### config.mk
export PLATFORM = ihp-sg13g2
export DESIGN_NAME = mac_seq_ctrl_flat
export DESIGN_NICKNAME = d
export VERILOG_FILES = /design/src/rtl/mac_seq_ctrl_pkg.sv /design/src/rtl/mac_seq_ctrl_if.sv /design/src/rtl/mac_seq_ctrl_fb_sat.sv /design/src/rtl/mac_seq_ctrl.sv /design/src/flat_wrapper.sv
export SDC_FILE = /design/constraint.sdc
export NUM_CORES = 1
export LEC_CHECK = 0
export BUFFER_PORTS_ARGS = -buffer_cell sg13g2_buf_2
export CORE_MARGIN = 30
export CORE_UTILIZATION = 25
export DETAILED_ROUTE_END_ITERATION = 12
export GPL_TIMING_DRIVEN = 0
export PLACE_DENSITY = 0.5
export SYNTH_ARGS = -nofsm -noshare
export SYNTH_HDL_FRONTEND = slang
export SYNTH_SLANG_ARGS = --single-unit
### constraint.sdc
create_clock -name clk -period 2.3 [get_ports clk]
set_input_delay 0.115 -clock clk [delete_from_list [all_inputs] [get_ports clk]]
set_output_delay 0.115 -clock clk [all_outputs]
set_load 0.01 [all_outputs]
### src/rtl/mac_seq_ctrl_pkg.sv
// Shared widths, FSM state encoding and sign-magnitude helpers for the MAC sequencer.
// No logic of its own.
// Imported by the interface, the saturation block and the controller.
package mac_seq_ctrl_pkg;

  localparam int A_BITWIDTH    = 8;
  localparam int OUT_BITWIDTH  = 19;
  localparam int C_BITWIDTH    = OUT_BITWIDTH - 1;
  localparam int CNT_BITWIDTH  = 8;
  localparam int TIMEOUT       = 15;
  localparam int WAIT_BITWIDTH = 4;

  typedef enum logic [1:0] {
    ST_IDLE  = 2'd0,
    ST_FETCH = 2'd1,
    ST_RUN   = 2'd2,
    ST_DONE  = 2'd3
  } state_t;

  typedef logic [CNT_BITWIDTH-1:0]  cnt_t;
  typedef logic [WAIT_BITWIDTH-1:0] wait_t;

  // Longest vector: the counter must never wrap back to zero.
  localparam cnt_t CNT_MAX = '1;

  // Largest representable addend with the given sign.
  function automatic logic [C_BITWIDTH-1:0] sm_c_sat(input logic sign);
    return {sign, {(C_BITWIDTH-1){1'b1}}};
  endfunction

  // Sign bit of a sign-magnitude result word.
  function automatic logic sm_out_sign(input logic [OUT_BITWIDTH-1:0] v);
    return v[OUT_BITWIDTH-1];
  endfunction

endpackage

### src/rtl/mac_seq_ctrl_if.sv
// Bundle of operand stream, MAC handshake and result signals around the sequencer.
// No latency; wires only.
// Operand stream uses valid/ready; result is a one-cycle strobe with no backpressure.
interface mac_seq_ctrl_if;
  import mac_seq_ctrl_pkg::*;

  logic                    start;
  logic [C_BITWIDTH-1:0]   bias;
  logic                    in_valid;
  logic                    in_ready;
  logic [A_BITWIDTH-1:0]   in_a;
  logic [A_BITWIDTH-1:0]   in_b;
  logic                    in_last;
  logic                    mac_en;
  logic [A_BITWIDTH-1:0]   mac_a;
  logic [A_BITWIDTH-1:0]   mac_b;
  logic [C_BITWIDTH-1:0]   mac_c;
  logic [OUT_BITWIDTH-1:0] mac_mout;
  logic                    mac_done;
  logic                    busy;
  logic                    out_valid;
  logic [OUT_BITWIDTH-1:0] out_data;
  logic [CNT_BITWIDTH-1:0] out_cnt;
  logic                    out_ovf;
  logic                    out_err;

  // Controller side.
  modport master (
    input  start, bias, in_valid, in_a, in_b, in_last, mac_mout, mac_done,
    output in_ready, mac_en, mac_a, mac_b, mac_c, busy,
           out_valid, out_data, out_cnt, out_ovf, out_err
  );

  // Environment side: operand source, MAC unit and result sink.
  modport slave (
    output start, bias, in_valid, in_a, in_b, in_last, mac_mout, mac_done,
    input  in_ready, mac_en, mac_a, mac_b, mac_c, busy,
           out_valid, out_data, out_cnt, out_ovf, out_err
  );

endinterface

### src/rtl/mac_seq_ctrl_fb_sat.sv
// Narrows a MAC result to the addend width, clamping the magnitude when it overflows.
// Purely combinational.
// No handshake.
module mac_fb_sat
  import mac_seq_ctrl_pkg::*;
(
  input  logic [OUT_BITWIDTH-1:0] mout,
  output logic [C_BITWIDTH-1:0]   c,
  output logic                    ovf
);

  // Drop the top magnitude bit when it is clear; otherwise clamp and flag.
  // The sign is carried through untouched, so -0 stays -0.
  always_comb begin
    c   = {sm_out_sign(mout), mout[OUT_BITWIDTH-3:0]};
    ovf = 1'b0;
    if (mout[OUT_BITWIDTH-2]) begin
      c   = sm_c_sat(sm_out_sign(mout));
      ovf = 1'b1;
    end
  end

endmodule

### src/rtl/mac_seq_ctrl.sv
// Sequences one external sign-magnitude MAC over a streamed vector to give sum(a*b)+bias.
// One MAC pass per pair; the result strobes 2 cycles after the final mac_done.
// Operands are taken only in FETCH (in_ready); the result strobe cannot be stalled.
module mac_seq_ctrl
  import mac_seq_ctrl_pkg::*;
(
  input  logic          clk,
  input  logic          rst,
  mac_seq_ctrl_if.master bus
);

  state_t                  state_q, state_d;
  logic [A_BITWIDTH-1:0]   a_q, b_q;
  logic                    last_q;
  logic [C_BITWIDTH-1:0]   c_q;
  cnt_t                    cnt_q;
  logic                    ovf_q, err_q;
  wait_t                   wait_q;
  logic [OUT_BITWIDTH-1:0] res_q;
  logic                    out_valid_q;
  logic [OUT_BITWIDTH-1:0] out_data_q;
  cnt_t                    out_cnt_q;
  logic                    out_ovf_q, out_err_q;

  logic [C_BITWIDTH-1:0]   sat_c;
  logic                    sat_ovf;
  cnt_t                    cnt_inc;
  logic                    cnt_at_max;
  logic                    timeout_hit;

  mac_fb_sat u_fb_sat (
    .mout (bus.mac_mout),
    .c    (sat_c),
    .ovf  (sat_ovf)
  );

  assign cnt_inc     = cnt_q + cnt_t'(1);
  assign cnt_at_max  = (cnt_inc == CNT_MAX);
  assign timeout_hit = (wait_q == wait_t'(TIMEOUT - 1));

  // State register.
  always_ff @(posedge clk or posedge rst) begin
    if (rst) state_q <= ST_IDLE;
    else     state_q <= state_d;
  end

  // Next state: one MAC pass per accepted pair, abort on length or timeout.
  always_comb begin
    state_d = state_q;
    case (state_q)
      ST_IDLE:  if (bus.start) state_d = ST_FETCH;
      ST_FETCH: if (bus.in_valid) state_d = ST_RUN;
      ST_RUN: begin
        if (bus.mac_done)  state_d = (last_q || cnt_at_max) ? ST_DONE : ST_FETCH;
        else if (timeout_hit) state_d = ST_DONE;
      end
      ST_DONE:  state_d = ST_IDLE;
      default:  state_d = ST_IDLE;
    endcase
  end

  // Operand, accumulator, count and flag registers for the vector in flight.
  always_ff @(posedge clk or posedge rst) begin
    if (rst) begin
      a_q    <= '0;
      b_q    <= '0;
      last_q <= 1'b0;
      c_q    <= '0;
      cnt_q  <= '0;
      ovf_q  <= 1'b0;
      err_q  <= 1'b0;
      wait_q <= '0;
      res_q  <= '0;
    end else begin
      case (state_q)
        ST_IDLE: if (bus.start) begin
          c_q   <= bus.bias;
          cnt_q <= '0;
          ovf_q <= 1'b0;
          err_q <= 1'b0;
        end
        ST_FETCH: if (bus.in_valid) begin
          a_q    <= bus.in_a;
          b_q    <= bus.in_b;
          last_q <= bus.in_last;
          wait_q <= '0;
        end
        ST_RUN: begin
          if (bus.mac_done) begin
            cnt_q <= cnt_inc;
            c_q   <= sat_c;
            res_q <= bus.mac_mout;
            if (sat_ovf)    ovf_q <= 1'b1;
            if (cnt_at_max) err_q <= 1'b1;
          end else begin
            wait_q <= wait_q + wait_t'(1);
            if (timeout_hit) err_q <= 1'b1;
          end
        end
        default: ;
      endcase
    end
  end

  // Result registers: loaded from DONE so out_data stays put between strobes,
  // and a timeout delivers the last MAC result that did arrive.
  always_ff @(posedge clk or posedge rst) begin
    if (rst) begin
      out_valid_q <= 1'b0;
      out_data_q  <= '0;
      out_cnt_q   <= '0;
      out_ovf_q   <= 1'b0;
      out_err_q   <= 1'b0;
    end else begin
      out_valid_q <= (state_q == ST_DONE);
      if (state_q == ST_DONE) begin
        out_data_q <= res_q;
        out_cnt_q  <= cnt_q;
        out_ovf_q  <= ovf_q;
        out_err_q  <= err_q;
      end
    end
  end

  assign bus.in_ready  = (state_q == ST_FETCH);
  assign bus.mac_en    = (state_q == ST_RUN);
  assign bus.busy      = (state_q != ST_IDLE);
  assign bus.mac_a     = a_q;
  assign bus.mac_b     = b_q;
  assign bus.mac_c     = c_q;
  assign bus.out_valid = out_valid_q;
  assign bus.out_data  = out_data_q;
  assign bus.out_cnt   = out_cnt_q;
  assign bus.out_ovf   = out_ovf_q;
  assign bus.out_err   = out_err_q;

endmodule
### src/flat_wrapper.sv
// flat-port wrapper written by rule: the top's interface ports become plain ports
module mac_seq_ctrl_flat import mac_seq_ctrl_pkg::*;
  (clk, rst, bus_start, bus_bias, bus_in_valid, bus_in_a, bus_in_b, bus_in_last, bus_mac_mout, bus_mac_done, bus_in_ready, bus_mac_en, bus_mac_a, bus_mac_b, bus_mac_c, bus_busy, bus_out_valid, bus_out_data, bus_out_cnt, bus_out_ovf, bus_out_err);
  mac_seq_ctrl_if bus_i ();
  input  logic clk;
  input  logic rst;
  input wire logic [$bits(bus_i.start)-1:0] bus_start;
  input wire logic [$bits(bus_i.bias)-1:0] bus_bias;
  input wire logic [$bits(bus_i.in_valid)-1:0] bus_in_valid;
  input wire logic [$bits(bus_i.in_a)-1:0] bus_in_a;
  input wire logic [$bits(bus_i.in_b)-1:0] bus_in_b;
  input wire logic [$bits(bus_i.in_last)-1:0] bus_in_last;
  input wire logic [$bits(bus_i.mac_mout)-1:0] bus_mac_mout;
  input wire logic [$bits(bus_i.mac_done)-1:0] bus_mac_done;
  output wire logic [$bits(bus_i.in_ready)-1:0] bus_in_ready;
  output wire logic [$bits(bus_i.mac_en)-1:0] bus_mac_en;
  output wire logic [$bits(bus_i.mac_a)-1:0] bus_mac_a;
  output wire logic [$bits(bus_i.mac_b)-1:0] bus_mac_b;
  output wire logic [$bits(bus_i.mac_c)-1:0] bus_mac_c;
  output wire logic [$bits(bus_i.busy)-1:0] bus_busy;
  output wire logic [$bits(bus_i.out_valid)-1:0] bus_out_valid;
  output wire logic [$bits(bus_i.out_data)-1:0] bus_out_data;
  output wire logic [$bits(bus_i.out_cnt)-1:0] bus_out_cnt;
  output wire logic [$bits(bus_i.out_ovf)-1:0] bus_out_ovf;
  output wire logic [$bits(bus_i.out_err)-1:0] bus_out_err;
  assign bus_i.start = bus_start;
  assign bus_i.bias = bus_bias;
  assign bus_i.in_valid = bus_in_valid;
  assign bus_i.in_a = bus_in_a;
  assign bus_i.in_b = bus_in_b;
  assign bus_i.in_last = bus_in_last;
  assign bus_i.mac_mout = bus_mac_mout;
  assign bus_i.mac_done = bus_mac_done;
  assign bus_in_ready = bus_i.in_ready;
  assign bus_mac_en = bus_i.mac_en;
  assign bus_mac_a = bus_i.mac_a;
  assign bus_mac_b = bus_i.mac_b;
  assign bus_mac_c = bus_i.mac_c;
  assign bus_busy = bus_i.busy;
  assign bus_out_valid = bus_i.out_valid;
  assign bus_out_data = bus_i.out_data;
  assign bus_out_cnt = bus_i.out_cnt;
  assign bus_out_ovf = bus_i.out_ovf;
  assign bus_out_err = bus_i.out_err;
  mac_seq_ctrl u_core (.clk(clk), .rst(rst), .bus(bus_i));
endmodule
# After elaboration in Yosys (flattened, before gate mapping)
# Index checks and enable logic that the tools add are counted.
[totals]
regBits = 100
out_inout_bits = 67
wordCells = 66
[classes]
n_addsub = 2
eq_ne = 12
muxes = 25
n_reduce_logical = 12
[op_table]
columns = ["operator", "count"]
rows = [
  ["$mux 18", 2],
  ["$pmux 18 s2", 1],
  ["$mux 17", 1],
  ["$mux 8", 2],
  ["$pmux 8 s2", 1],
  ["$mux 2", 5],
  ["$reduce_and 3->1", 3],
  ["$add 8x1->8 const B", 1],
  ["$eq 8x8->1 const B", 1],
  ["$mux 4", 2],
  ["$ne 2x2->1 const B", 4],
  ["$pmux 2 s4", 1],
  ["$pmux 4 s2", 1],
  ["$reduce_and 4->1", 2],
  ["$mux 1", 7],
  ["$ne 3x2->1 const B", 2],
  ["$reduce_bool 2->1", 3],
  ["$add 4x1->4 const B", 1],
  ["$eq 2x2->1 const B", 2],
  ["$eq 4x4->1 const B", 1],
  ["$pmux 1 s2", 2],
  ["$reduce_and 2->1", 2],
  ["$eq 2x1->1 const B", 1],
  ["$logic_not 2->1", 1],
  ["other kinds (2)", 2],
]

# Depth between registers and ports, before layout
# Gate-level depths: netlist of the first run.
[logic_depth]
depth_word = 6
mapped_depth = 6
ltp_nobuf = 5

# By module
# A second synthesis of the first run with hierarchy kept.
[hier_totals]
hier_cells = 334
hier_area_um2 = 7841.4
[by_module_without_submodules]
columns = ["mod", "n_inst", "cells_each", "area_each_um2", "seq_area_each_um2"]
rows = [
  ["mac_seq_ctrl", 1, 314, 7636.4, 4898.9],
  ["mac_fb_sat", 1, 20, 205.0, 0.0],
]

# Least setup slack after synthesis of the first run
# No wires, ideal clock.
[synth_path]
path_type = "reg-to-reg"
start = "register u_core.state_q[1]"
end = "register u_core.c_q[17] (netlist: u_core.bus.mac_c[17])"
arrival_time_ns = 0.793
t_required_ns = 2.178
path_slack_ns = 1.385
stages_incl_launch_ff = 5
n_path_buf = 1
period_less_slack_ns = 0.915
cell_sequence = "dfrbpq_1 -> mux2_1 -> nand2_2 -> buf_4 -> mux2_1"
[synth_via]
elab_chain_len = 3
word_cells_on_any_way = 7
cone_classes = "eq/ne: 3; mux: 1; reduce/logical: 3"
[synth_rtl]
columns = ["element", "line_no", "source"]
rows = [
  ["start: declaration", "mac_seq_ctrl.sv:12", "state_t state_q, state_d;"],
  ["start signal: assignment", "mac_seq_ctrl.sv:44", "else state_q <= state_d;"],
  ["$eq 2x2->1 or $logic_not 2->1 (tied branches)", "mac_seq_ctrl.sv:75", "case (state_q)"],
  ["$ne 2x2->1 (no line) or $reduce_bool 2->1 (tied branches)", "-", ""],
  ["$reduce_and 3->1 (no line)", "-", ""],
  ["end signal: assignment", "mac_seq_ctrl.sv:77", "c_q <= bus.bias;"],
  ["end signal: assignment", "mac_seq_ctrl.sv:91", "c_q <= sat_c;"],
  ["end: declaration", "mac_seq_ctrl.sv:15", "logic [C_BITWIDTH-1:0] c_q;"],
]
# Several ways; a longest one is shown, not always the timed one.
# A chain may end at the register's enable or synchronous reset.

# Worst setup path after layout of the first run
[layout_path]
start = "register u_core.state_q[1]"
end = "output bus_mac_en"
[layout_via]
elab_chain_len = 1
[layout_rtl]
columns = ["element", "line_no", "source"]
rows = [
  ["$eq 2x2->1", "mac_seq_ctrl.sv:126", "assign bus.mac_en = (state_q == ST_RUN);"],
  ["end: declaration", "flat_wrapper.sv:16", "output wire logic [$bits(bus_i.mac_en)-1:0] bus_mac_en;"],
]
# Every way passes these cells.

==> impl_metrics.yaml, run 1 <==
logic_synthesis:
  synthTopCellsByArea: "dfrbpq_1 63%, mux2_1 15%, nor3_2 3.3%, a21o_1 2.8%, nor3_1 2.3%"
  synth_seq_cells: 100
  ys_types: 31
  syn_area_per_cell_um2: 23.2
  ys_seq_area_share_pct: 62.5
  yosysWarnings: 1
  synth_cells: 338
  synth.top_cell.area_share_pct: 62.5
  synth_area_mm2: 0.00784
  yosysTopAreaCell: "dfrbpq_1"
  syn_nets: 397
routing:
  wl_metal4_um: 132
  metal2_length_mm: 10.9
  drc: 0
  wl_per_cell_um: 37.1
  dr_wl_metal3_mm: 9.67
  vias_per_cell: 5.69
  routed_wl_mm: 20.7
  drt_first_pass_iters: 4
  ant_nets: 0
  first_iter_violations: 118
  vias: 3174
setup_path:
  rr_worst_depth: 7
  cp.arrival_ns: 1.54
  worst_setup_path_start_kind: "flip-flop"
  worstPathRequired_ns: 2.18
  reg2reg_slack_ns: 0.68
  cp-end-kind: "output port"
  criticalPathCategory: "flip-flop to output port"
  cp_max_fo: 8
grt:
  gr-total-overflow: 0
  grt_pass1_wl_mm: 29.0
  grt_util_all_layers_pct: 4.94
  grt_pass1_vias: 3602
  grt_max_degree: 17
  antenna_found_initial: 0
floorplan:
  rows: 46
  die_area_mm2: 0.0562
  start_util_pct: 25.5
  die_y_um: 237
  fp.coreArea_mm2: 0.0307
  n_tap_cell: 0
  die_x_um: 237
  pin_count: 126
sta:
  drv_fanout: 1
  period_minus_slack_ns: 1.65
  maxSlewHeadroom_pct: 88.3
  clock-skew-final_ns: 0.00747
  setup_tns_ns: 0
  rsz0062_at_grt: "false"
  setup_violations: 0
  finalMaxSlewViolations: 0
  timing.final.crit_share_pct: 71.9
  max_freq_ghz: 0.604
  hold_viol: 0
  tightest_slew_ns: 0.293
worst_hold_path:
  min_path_type: "input port to flip-flop"
  hold_depth: 2
layout:
  diodes: 0
  final_cell_mix: "133 x buf_2, 100 x dfrbpq_1, 64 x mux2_1"
  layout_commonest_cell: "buf_2"
  num-nets-final: 607
  fillCellCount: 1953
  seqCellArea_mm2: 0.00490
  area_growth_pct: 34.8
  drive_above_1_share_pct: 32.1
  multi_input_area_mm2: 0.00265
power:
  p_sw_mw: 1.64
  power_leakage_nw: 1340
  p_int_mw: 5.40
  finalPower_mw: 7.04
  p_clk_share_pct: 22.7
  p_per_area_mw_per_mm2: 667
  ir_drop_v: 0.00812
  p_comb_share_pct: 25.5
  sequentialPowerShare_pct: 51.8
  switching_share_pct: 23.3
cts:
  clock_path_buffers: 2
  clk_latency_ns: 0.30
  cts_root_buf: "buf_8"
  cts_buffers: 17
  cts.sinks: 100
  path_clk_slew_ns: 0.03
  htreeDepth: 4
  postCtsSetupRepairBufs: 0
  tritoncts: "done"
run_status:
  violations: "fanout limit"
  status: "complete, but fails checks"
placed_design:
  hpwlAfterDp_mm: 16.5
  gp_congestion: 0.560
  io_buffers: 124
job:
  max-cap-violations: 0
-- final cells by class --
class,instances,area share [%]
sequential,100,46.4
multi-input combinational,208,25.1
timing repair buffer,191,18.1
clock buffer,17,7.09
buffer,19,2.11
clock inverter,12,0.618
inverter,11,0.618
-- metrics by stage --
step,area [µm²],std cells,utilization (%),hold slack (ns),setup WS [ns]
finish,10600,558,34.4,0.0198,0.646
global placement,8960,462,29.2,0.278,-0.525
floorplan,7840,338,-,0.187,0.255
CTS,10500,554,34.2,0.000835,0.574
detailed placement,9210,496,30.0,0.275,0.674
global route,10600,558,34.4,0.00127,0.459
-- synthesized netlist by cell type --
cell type	instances
buf_2	9
nor2_1	24
buf_4	5
nand2b_2	1
xnor2_1	1
inv_4	1
xor2_1	3
nor4_1	1
nor2b_1	2
a21oi_1	5
and2_1	3
a21o_1	17
nor3_1	20
nand3_1	8
a221oi_1	1
nand4_1	7
nor2_2	1
inv_1	10
or3_1	1
nand2b_1	1
o21ai_1	15
nand2_2	2
or4_1	1
dfrbpq_1	100
nor2b_2	1
buf_8	2
mux2_1	64
buf_1	3
nor3_2	16
nand2_1	12
and4_1	1
-- registers in the layout, summed over array words and instances (netlist names), 2 cells and up --
signal,flops
u_core.bus.out_data,19
u_core.bus.mac_b,8
u_core.cnt_q,8
u_core.bus.mac_c,18
u_core.wait_q,4
u_core.res_q,19
u_core.state_q,2
u_core.bus.out_cnt,8
u_core.bus.mac_a,8
-- logic make-up after synthesis --
logic type	count (synthesis)	share of synthesized area (%)
multiplexers	64	14.8
AND/OR/NAND/NOR	102	13.0
flip-flops	100	62.5
buffers and inverters	30	3.68
AO/OA/AOI/OAI	38	5.25
XOR/XNOR	4	0.741
-- worst max-delay path, cell delays in order, from the launching register on --
cell and delay (ns):
dfrbpq_1 0.27, nand2b_2 0.17, inv_4 0.05, buf_1 0.20
buf_4 0.17, buf_1 0.23, buf_2 0.16
-- power by group through the flow --
stage	Combinational (mW)	Clock [mW]	Sequential, mW
2_1_floorplan	0.921	0	3.72
4_1_cts	1.85	1.63	3.66
6_report	1.80	1.60	3.65
3_5_place_dp	1.82	0	3.68
5_1_grt	1.98	1.70	3.72
3_3_place_gp	1.72	0	3.68
-- layer usage --
layer   up-vias  share of wire (%)  track usage (%)
Metal5        -                  0                0
Metal4        0               0.64                0
Metal3       22                 47             8.30
Metal2     1451                 53             11.8
Metal1     1701                  -                -
-- path summary, 6_finish.rpt --
kind / startpoint / to
min in group asynchronous: rst / u_core.wait_q[2]$_DFFE_PP0P_
max reg2reg: u_core.state_q[1]$_DFFE_PP0P_ / u_core.res_q[14]$_DFFE_PP0P_
min: bus_mac_mout[5] / u_core.res_q[5]$_DFFE_PP0P_
min reg2reg: u_core.bus.out_cnt[5]$_DFFE_PP0P_ / u_core.bus.out_cnt[5]$_DFFE_PP0P_
max in group asynchronous: rst / u_core.res_q[11]$_DFFE_PP0P_
max: u_core.state_q[1]$_DFFE_PP0P_ / bus_mac_en
-- what timing repair did --
action	in CTS	in global routing
gates resized for setup	0	0
endpoints found under the hold margin	30	4
endpoints found under the setup margin	0	0
hold buffers	29	4
(Power assumes the default switching activity.)
==> run 2: changes to the inputs <==
==> constraint.sdc (replaced) <==
create_clock -name clk -period 1.6 [get_ports clk]
set_input_delay 0.08 -clock clk [delete_from_list [all_inputs] [get_ports clk]]
set_output_delay 0.08 -clock clk [all_outputs]
set_load 0.01 [all_outputs]
==> impl_metrics.yaml, run 2 (synthesis results as in run 1) <==
run_status:
  status: "complete, but fails checks"
  violations: "fanout limit"
sta:
  maxSlewHeadroom_pct: 88.0
  tightest_slew_ns: 0.300
  finalMaxSlewViolations: 0
  period_minus_slack_ns: 1.43
  clock-skew-final_ns: 0.00406
  rsz0062_at_grt: "false"
  timing.final.crit_share_pct: 89.6
  max_freq_ghz: 0.697
  worst_hold_slack_ns: 0.0528
  setup_violations: 0
  hold_viol: 0
  drv_fanout: 1
layout:
  seqCellArea_mm2: 0.00490
  final_cells: 564
  final_cell_mix: "137 x buf_2, 100 x dfrbpq_1, 64 x mux2_1"
  drive_above_1_share_pct: 32.6
  final_core_util_pct: 34.7
  area_growth_pct: 35.9
  multi_input_area_mm2: 0.00265
  num-nets-final: 613
  diodes: 0
  layout_commonest_cell: "buf_2"
  fillCellCount: 1951
routing:
  drt_first_pass_iters: 4
  dr_wl_metal3_mm: 9.78
  vias_per_cell: 5.67
  wl_per_cell_um: 36.9
  ant_nets: 0
  drc: 0
  wl_metal4_um: 38
  vias: 3200
  first_iter_violations: 108
  metal2_length_mm: 11.0
  routed_wl_mm: 20.8
floorplan:
  pin_count: 126
  n_tap_cell: 0
  die_x_um: 237
  fp.coreArea_mm2: 0.0307
  die_y_um: 237
  die_area_mm2: 0.0562
  start_util_pct: 25.5
  rows: 46
grt:
  grt_max_degree: 17
  gr-total-overflow: 0
  antenna_found_initial: 0
  grt_pass1_vias: 3688
  grt_pass1_wl_mm: 29.8
  grt_util_all_layers_pct: 5.05
power:
  power_leakage_nw: 1330
  finalPower_mw: 10.2
  p_int_mw: 7.77
  p_comb_share_pct: 25.7
  ir_drop_v: 0.0157
  p_sw_mw: 2.37
  p_per_area_mw_per_mm2: 953
  sequentialPowerShare_pct: 51.6
  p_clk_share_pct: 22.7
  switching_share_pct: 23.4
cts:
  cts.sinks: 100
  tritoncts: "done"
  htreeDepth: 4
  path_clk_slew_ns: 0.03
  cts_root_buf: "buf_8"
  clk_latency_ns: 0.30
  clock_path_buffers: 2
  cts_buffers: 17
job:
  max-cap-violations: 0
setup_path:
  worst_setup_path_start_kind: "flip-flop"
  worstPathRequired_ns: 1.52
  cp_max_fo: 8
  cp-end-kind: "output port"
  criticalPathCategory: "flip-flop to output port"
  rr_worst_depth: 7
  reg2reg_slack_ns: 0.21
  r2r-end: "u_core.res_q[11]$_DFFE_PP0P_"
  cp.arrival_ns: 1.35
  crit-reg2reg-launch: "u_core.state_q[0]$_DFFE_PP0P_"
placed_design:
  gp_congestion: 0.566
  hpwlAfterDp_mm: 16.5
  io_buffers: 124
  dp_cells: 498
worst_hold_path:
  hold_depth: 4
  min_path_type: "input port to flip-flop"
  min_to: "u_core.bus.mac_c[16]$_DFFE_PP0P_"
  hp-start: "bus_bias[16]"
==> run 2: changes by cell type in the layout (fill, tap and decap cells not counted) <==
cell	before	now
buf_1	37	35
dlygate4sd3_1	33	37
inv_1	22	21
buf_2	133	137
inv_2	0	1
==> run 2: power groups by stage <==
stage	logic [mW]	registers (mW)	clock network, mW
detailed placement	2.62	5.28	0
CTS	2.68	5.26	2.37
global placement	2.48	5.26	0
global route	2.88	5.35	2.47
floorplan	1.32	5.33	0
finish	2.61	5.24	2.30
==> run 2: layout make-up <==
class                           instances  area share, %
Buffer                                 19           2.10
Sequential cell                       100           46.0
Multi-Input combinational cell        208           24.9
Clock inverter                         12          0.613
Clock buffer                           17           7.03
Inverter                               11          0.630
Timing Repair Buffer                  197           18.8
==> run 2: stage by stage <==
step | TNS (ns) | worst slack (ns) | area (µm²)
floorplan | 0 | 0.438 | 7840
global placement | -1.76 | -0.0460 | 8960
detailed placement | -0.266 | -0.0489 | 9230
CTS | 0 | 0.0274 | 10600
global route | 0 | 0.0347 | 10700
finish | 0 | 0.166 | 10700
==> run 2: routing by layer <==
metal	vias to the layer above	global-route usage [%]	share of wire [%]
Metal5	-	0	0
Metal4	0	0	0.18
Metal3	8	8.58	47
Metal2	1485	11.9	53
Metal1	1707	-	-
==> run 2: worst max path at each step <==
stage / from / end / slack (ns) / cells past startpoint
after floorplan: rst / u_core.bus.mac_a[0]$_DFFE_PP0P_ / 0.44 / 1
after global placement: rst / u_core.res_q[5]$_DFFE_PP0P_ / -0.05 / 2
after detailed placement: u_core.state_q[0]$_DFFE_PP0P_ / u_core.res_q[11]$_DFFE_PP0P_ / -0.05 / 7
after CTS: u_core.state_q[0]$_DFFE_PP0P_ / bus_mac_en / 0.03 / 6
after global routing: u_core.state_q[0]$_DFFE_PP0P_ / bus_mac_en / 0.03 / 6
final: u_core.state_q[0]$_DFFE_PP0P_ / bus_mac_en / 0.17 / 6
==> run 2: repair_timing <==
item | 4_1_cts | 5_1_grt
gates resized for setup | 2 | 2
endpoints found under the hold margin | 38 | 0
setup endpoints to repair | 9 | 5
hold buffers | 37 | 0
setup buffers | 0 | 0
==> run 2: worst max-delay path, cell delays in order (launching register included) <==
cell      delay [ns]
dfrbpq_1        0.23
nand2b_2        0.20
inv_4           0.05
buf_2           0.14
buf_4           0.14
buf_2           0.17
buf_2           0.13
==> run 3: changes to the inputs <==
--- a/config.mk
+++ b/config.mk
@@ -10,7 +10,7 @@
 export CORE_UTILIZATION = 25
 export DETAILED_ROUTE_END_ITERATION = 12
 export GPL_TIMING_DRIVEN = 0
-export PLACE_DENSITY = 0.5
+export PLACE_DENSITY = 0.52
 export SYNTH_ARGS = -nofsm -noshare
 export SYNTH_HDL_FRONTEND = slang
 export SYNTH_SLANG_ARGS = --single-unit
==> constraint.sdc (replaced) <==
create_clock -name clk -period 1.2 [get_ports clk]
set_input_delay 0.06 -clock clk [delete_from_list [all_inputs] [get_ports clk]]
set_output_delay 0.06 -clock clk [all_outputs]
set_load 0.01 [all_outputs]
==> impl_metrics.yaml, run 3 (synthesis results as in run 1) <==
sta:
  max_freq_ghz: 0.886
  fin_ws_ns: 0.0708
  hold_viol: 0
  tightest_slew_ns: 0.320
  clock-skew-final_ns: 0.00228
  period_minus_slack_ns: 1.13
  drv_fanout: 1
  maxSlewHeadroom_pct: 87.2
  timing.final.crit_share_pct: 94.1
  finalMaxSlewViolations: 0
  setup_violations: 0
power:
  p_sw_mw: 3.20
  ir_drop_v: 0.0139
  sequentialPowerShare_pct: 51.0
  power_leakage_nw: 1330
  p_comb_share_pct: 26.7
  p_clk_share_pct: 22.3
  p_per_area_mw_per_mm2: 1270
  p_int_mw: 10.5
  switching_share_pct: 23.4
cts:
  cts.sinks: 100
  tritoncts: "done"
  clk_latency_ns: 0.30
  htreeDepth: 4
  clock_path_buffers: 2
  cts_buffers: 17
  path_clk_slew_ns: 0.03
  cts_root_buf: "buf_8"
layout:
  diodes: 0
  layout_commonest_cell: "buf_2"
  finalInstanceArea_mm2: 0.0108
  num-nets-final: 614
  final_cells: 565
  area_growth_pct: 37.8
  drive_above_1_share_pct: 35.2
  final_cell_mix: "137 x buf_2, 98 x dfrbpq_1, 64 x mux2_1"
routing:
  vias: 3246
  wl_per_cell_um: 36.3
  first_iter_violations: 134
  ant_nets: 0
  routed_wl_mm: 20.5
  drt_first_pass_iters: 4
  drc: 0
  vias_per_cell: 5.75
floorplan:
  pin_count: 126
  die_x_um: 237
  fp.coreArea_mm2: 0.0307
  n_tap_cell: 0
  rows: 46
  die_area_mm2: 0.0562
  die_y_um: 237
  start_util_pct: 25.5
placed_design:
  hpwlAfterDp_mm: 16.4
  placed_cell_area_mm2: 0.00923
  gp_congestion: 0.557
  io_buffers: 124
  dp_cells: 498
  dp_slack_ns: -0.368
worst_hold_path:
  hold_depth: 4
  min_path_type: "input port to flip-flop"
  hp-start: "bus_bias[16]"
setup_path:
  cp.arrival_ns: 1.32
  crit_chain: "nand2b_2 > buf_1 > buf_2 > buf_4 > nor3_1 > nor3_2 > a21o_1"
  worst_setup_path_start_kind: "flip-flop"
  worstPathRequired_ns: 1.39
  cp-startpoint: "u_core.state_q[0]$_DFFE_PP0P_"
  cp_max_fo: 8
  critPathMaxStageDelay_ns: 0.22
  slowest_stage: "dfrbpq_2"
  crit-reg2reg-launch: "u_core.state_q[0]$_DFFE_PP0P_"
  cp-end-kind: "flip-flop"
  rr_worst_depth: 7
  criticalPathCategory: "flip-flop to flip-flop"
run_status:
  violations: "fanout limit"
  status: "complete, but fails checks"
grt:
  grt_pass1_wl_mm: 28.5
  grt_pass1_vias: 3615
  antenna_found_initial: 0
  grt_max_degree: 17
  gr-total-overflow: 0
  grt_util_all_layers_pct: 4.87
job:
  max-cap-violations: 0
## run 3: path summary, 6_finish.rpt
kind	slack, ns	endpoint
setup / recovery	0.07	u_core.bus.mac_c[3]$_DFFE_PP0P_
hold / removal	0.03	u_core.bus.mac_c[16]$_DFFE_PP0P_
setup reg to reg	0.07	u_core.bus.mac_c[3]$_DFFE_PP0P_
hold reg to reg	0.28	u_core.bus.out_cnt[5]$_DFFE_PP0P_
max in group asynchronous	0.30	u_core.bus.out_data[3]$_DFFE_PP0P_
min in group asynchronous	0.37	u_core.res_q[16]$_DFFE_PP0P_
## run 3: metrics by stage
| stage | power [mW] | TNS, ns | hold slack [ns] | util (%) |
|---|---|---|---|---|
| after floorplan | 8.87 | 0 | 0.132 | - |
| after global placement | 10.3 | -38.63 | 0.223 | 29.2 |
| after detailed placement | 10.5 | -7.86 | 0.225 | 30.0 |
| after CTS | 13.8 | 0 | 0.00456 | 34.9 |
| after global routing | 14.4 | -0.00221 | 0.0148 | 35.2 |
| final | 13.7 | 0 | 0.0302 | 35.2 |
## run 3: cell type report
| class | instances | area (µm²) |
|---|---|---|
| fillers | 1932 | 19900 |
| clock inverters | 12 | 65.3 |
| inverters | 11 | 67.1 |
| clock buffers | 17 | 749 |
| multi-input cells | 208 | 2680 |
| flip-flops and latches | 100 | 4900 |
| repair buffers | 198 | 2110 |
| plain buffers | 19 | 232 |
## run 3: repair_timing
action / 4_1_cts / 5_1_grt
hold endpoints to repair: 38 / 0
setup buffers: 1 / 0
cloned: 0 / 0
hold buffers: 37 / 0
endpoints found under the setup margin: 38 / 38
gates resized for setup: 18 / 15
## run 3: power groups by stage
stage                     Combinational, mW  Clock [mW]  Sequential, mW
after floorplan                        1.77           0            7.11
after global placement                 3.31           0            7.01
after detailed placement               3.51           0            7.03
after CTS                              3.67        3.13            7.01
after global routing                   4.00        3.25            7.12
final                                  3.66        3.05            7.00
## run 3: worst max-delay path, delay by kind of cell, from the launching register on
kind,cells,cell delay (ns)
compound gates,1,0.10
buf+inv,3,0.36
flops,1,0.22
simple gates,3,0.35
## run 3: per-layer routing
metal   vias to the layer above  part of all wire (%)  track usage [%]  wire, µm
Metal5                        -                 0.034                0         7
Metal4                        2                  0.34                0        69
Metal3                       21                    48             8.45      9910
Metal2                     1509                    51             11.3     10500
Metal1                     1714                     -                -         -
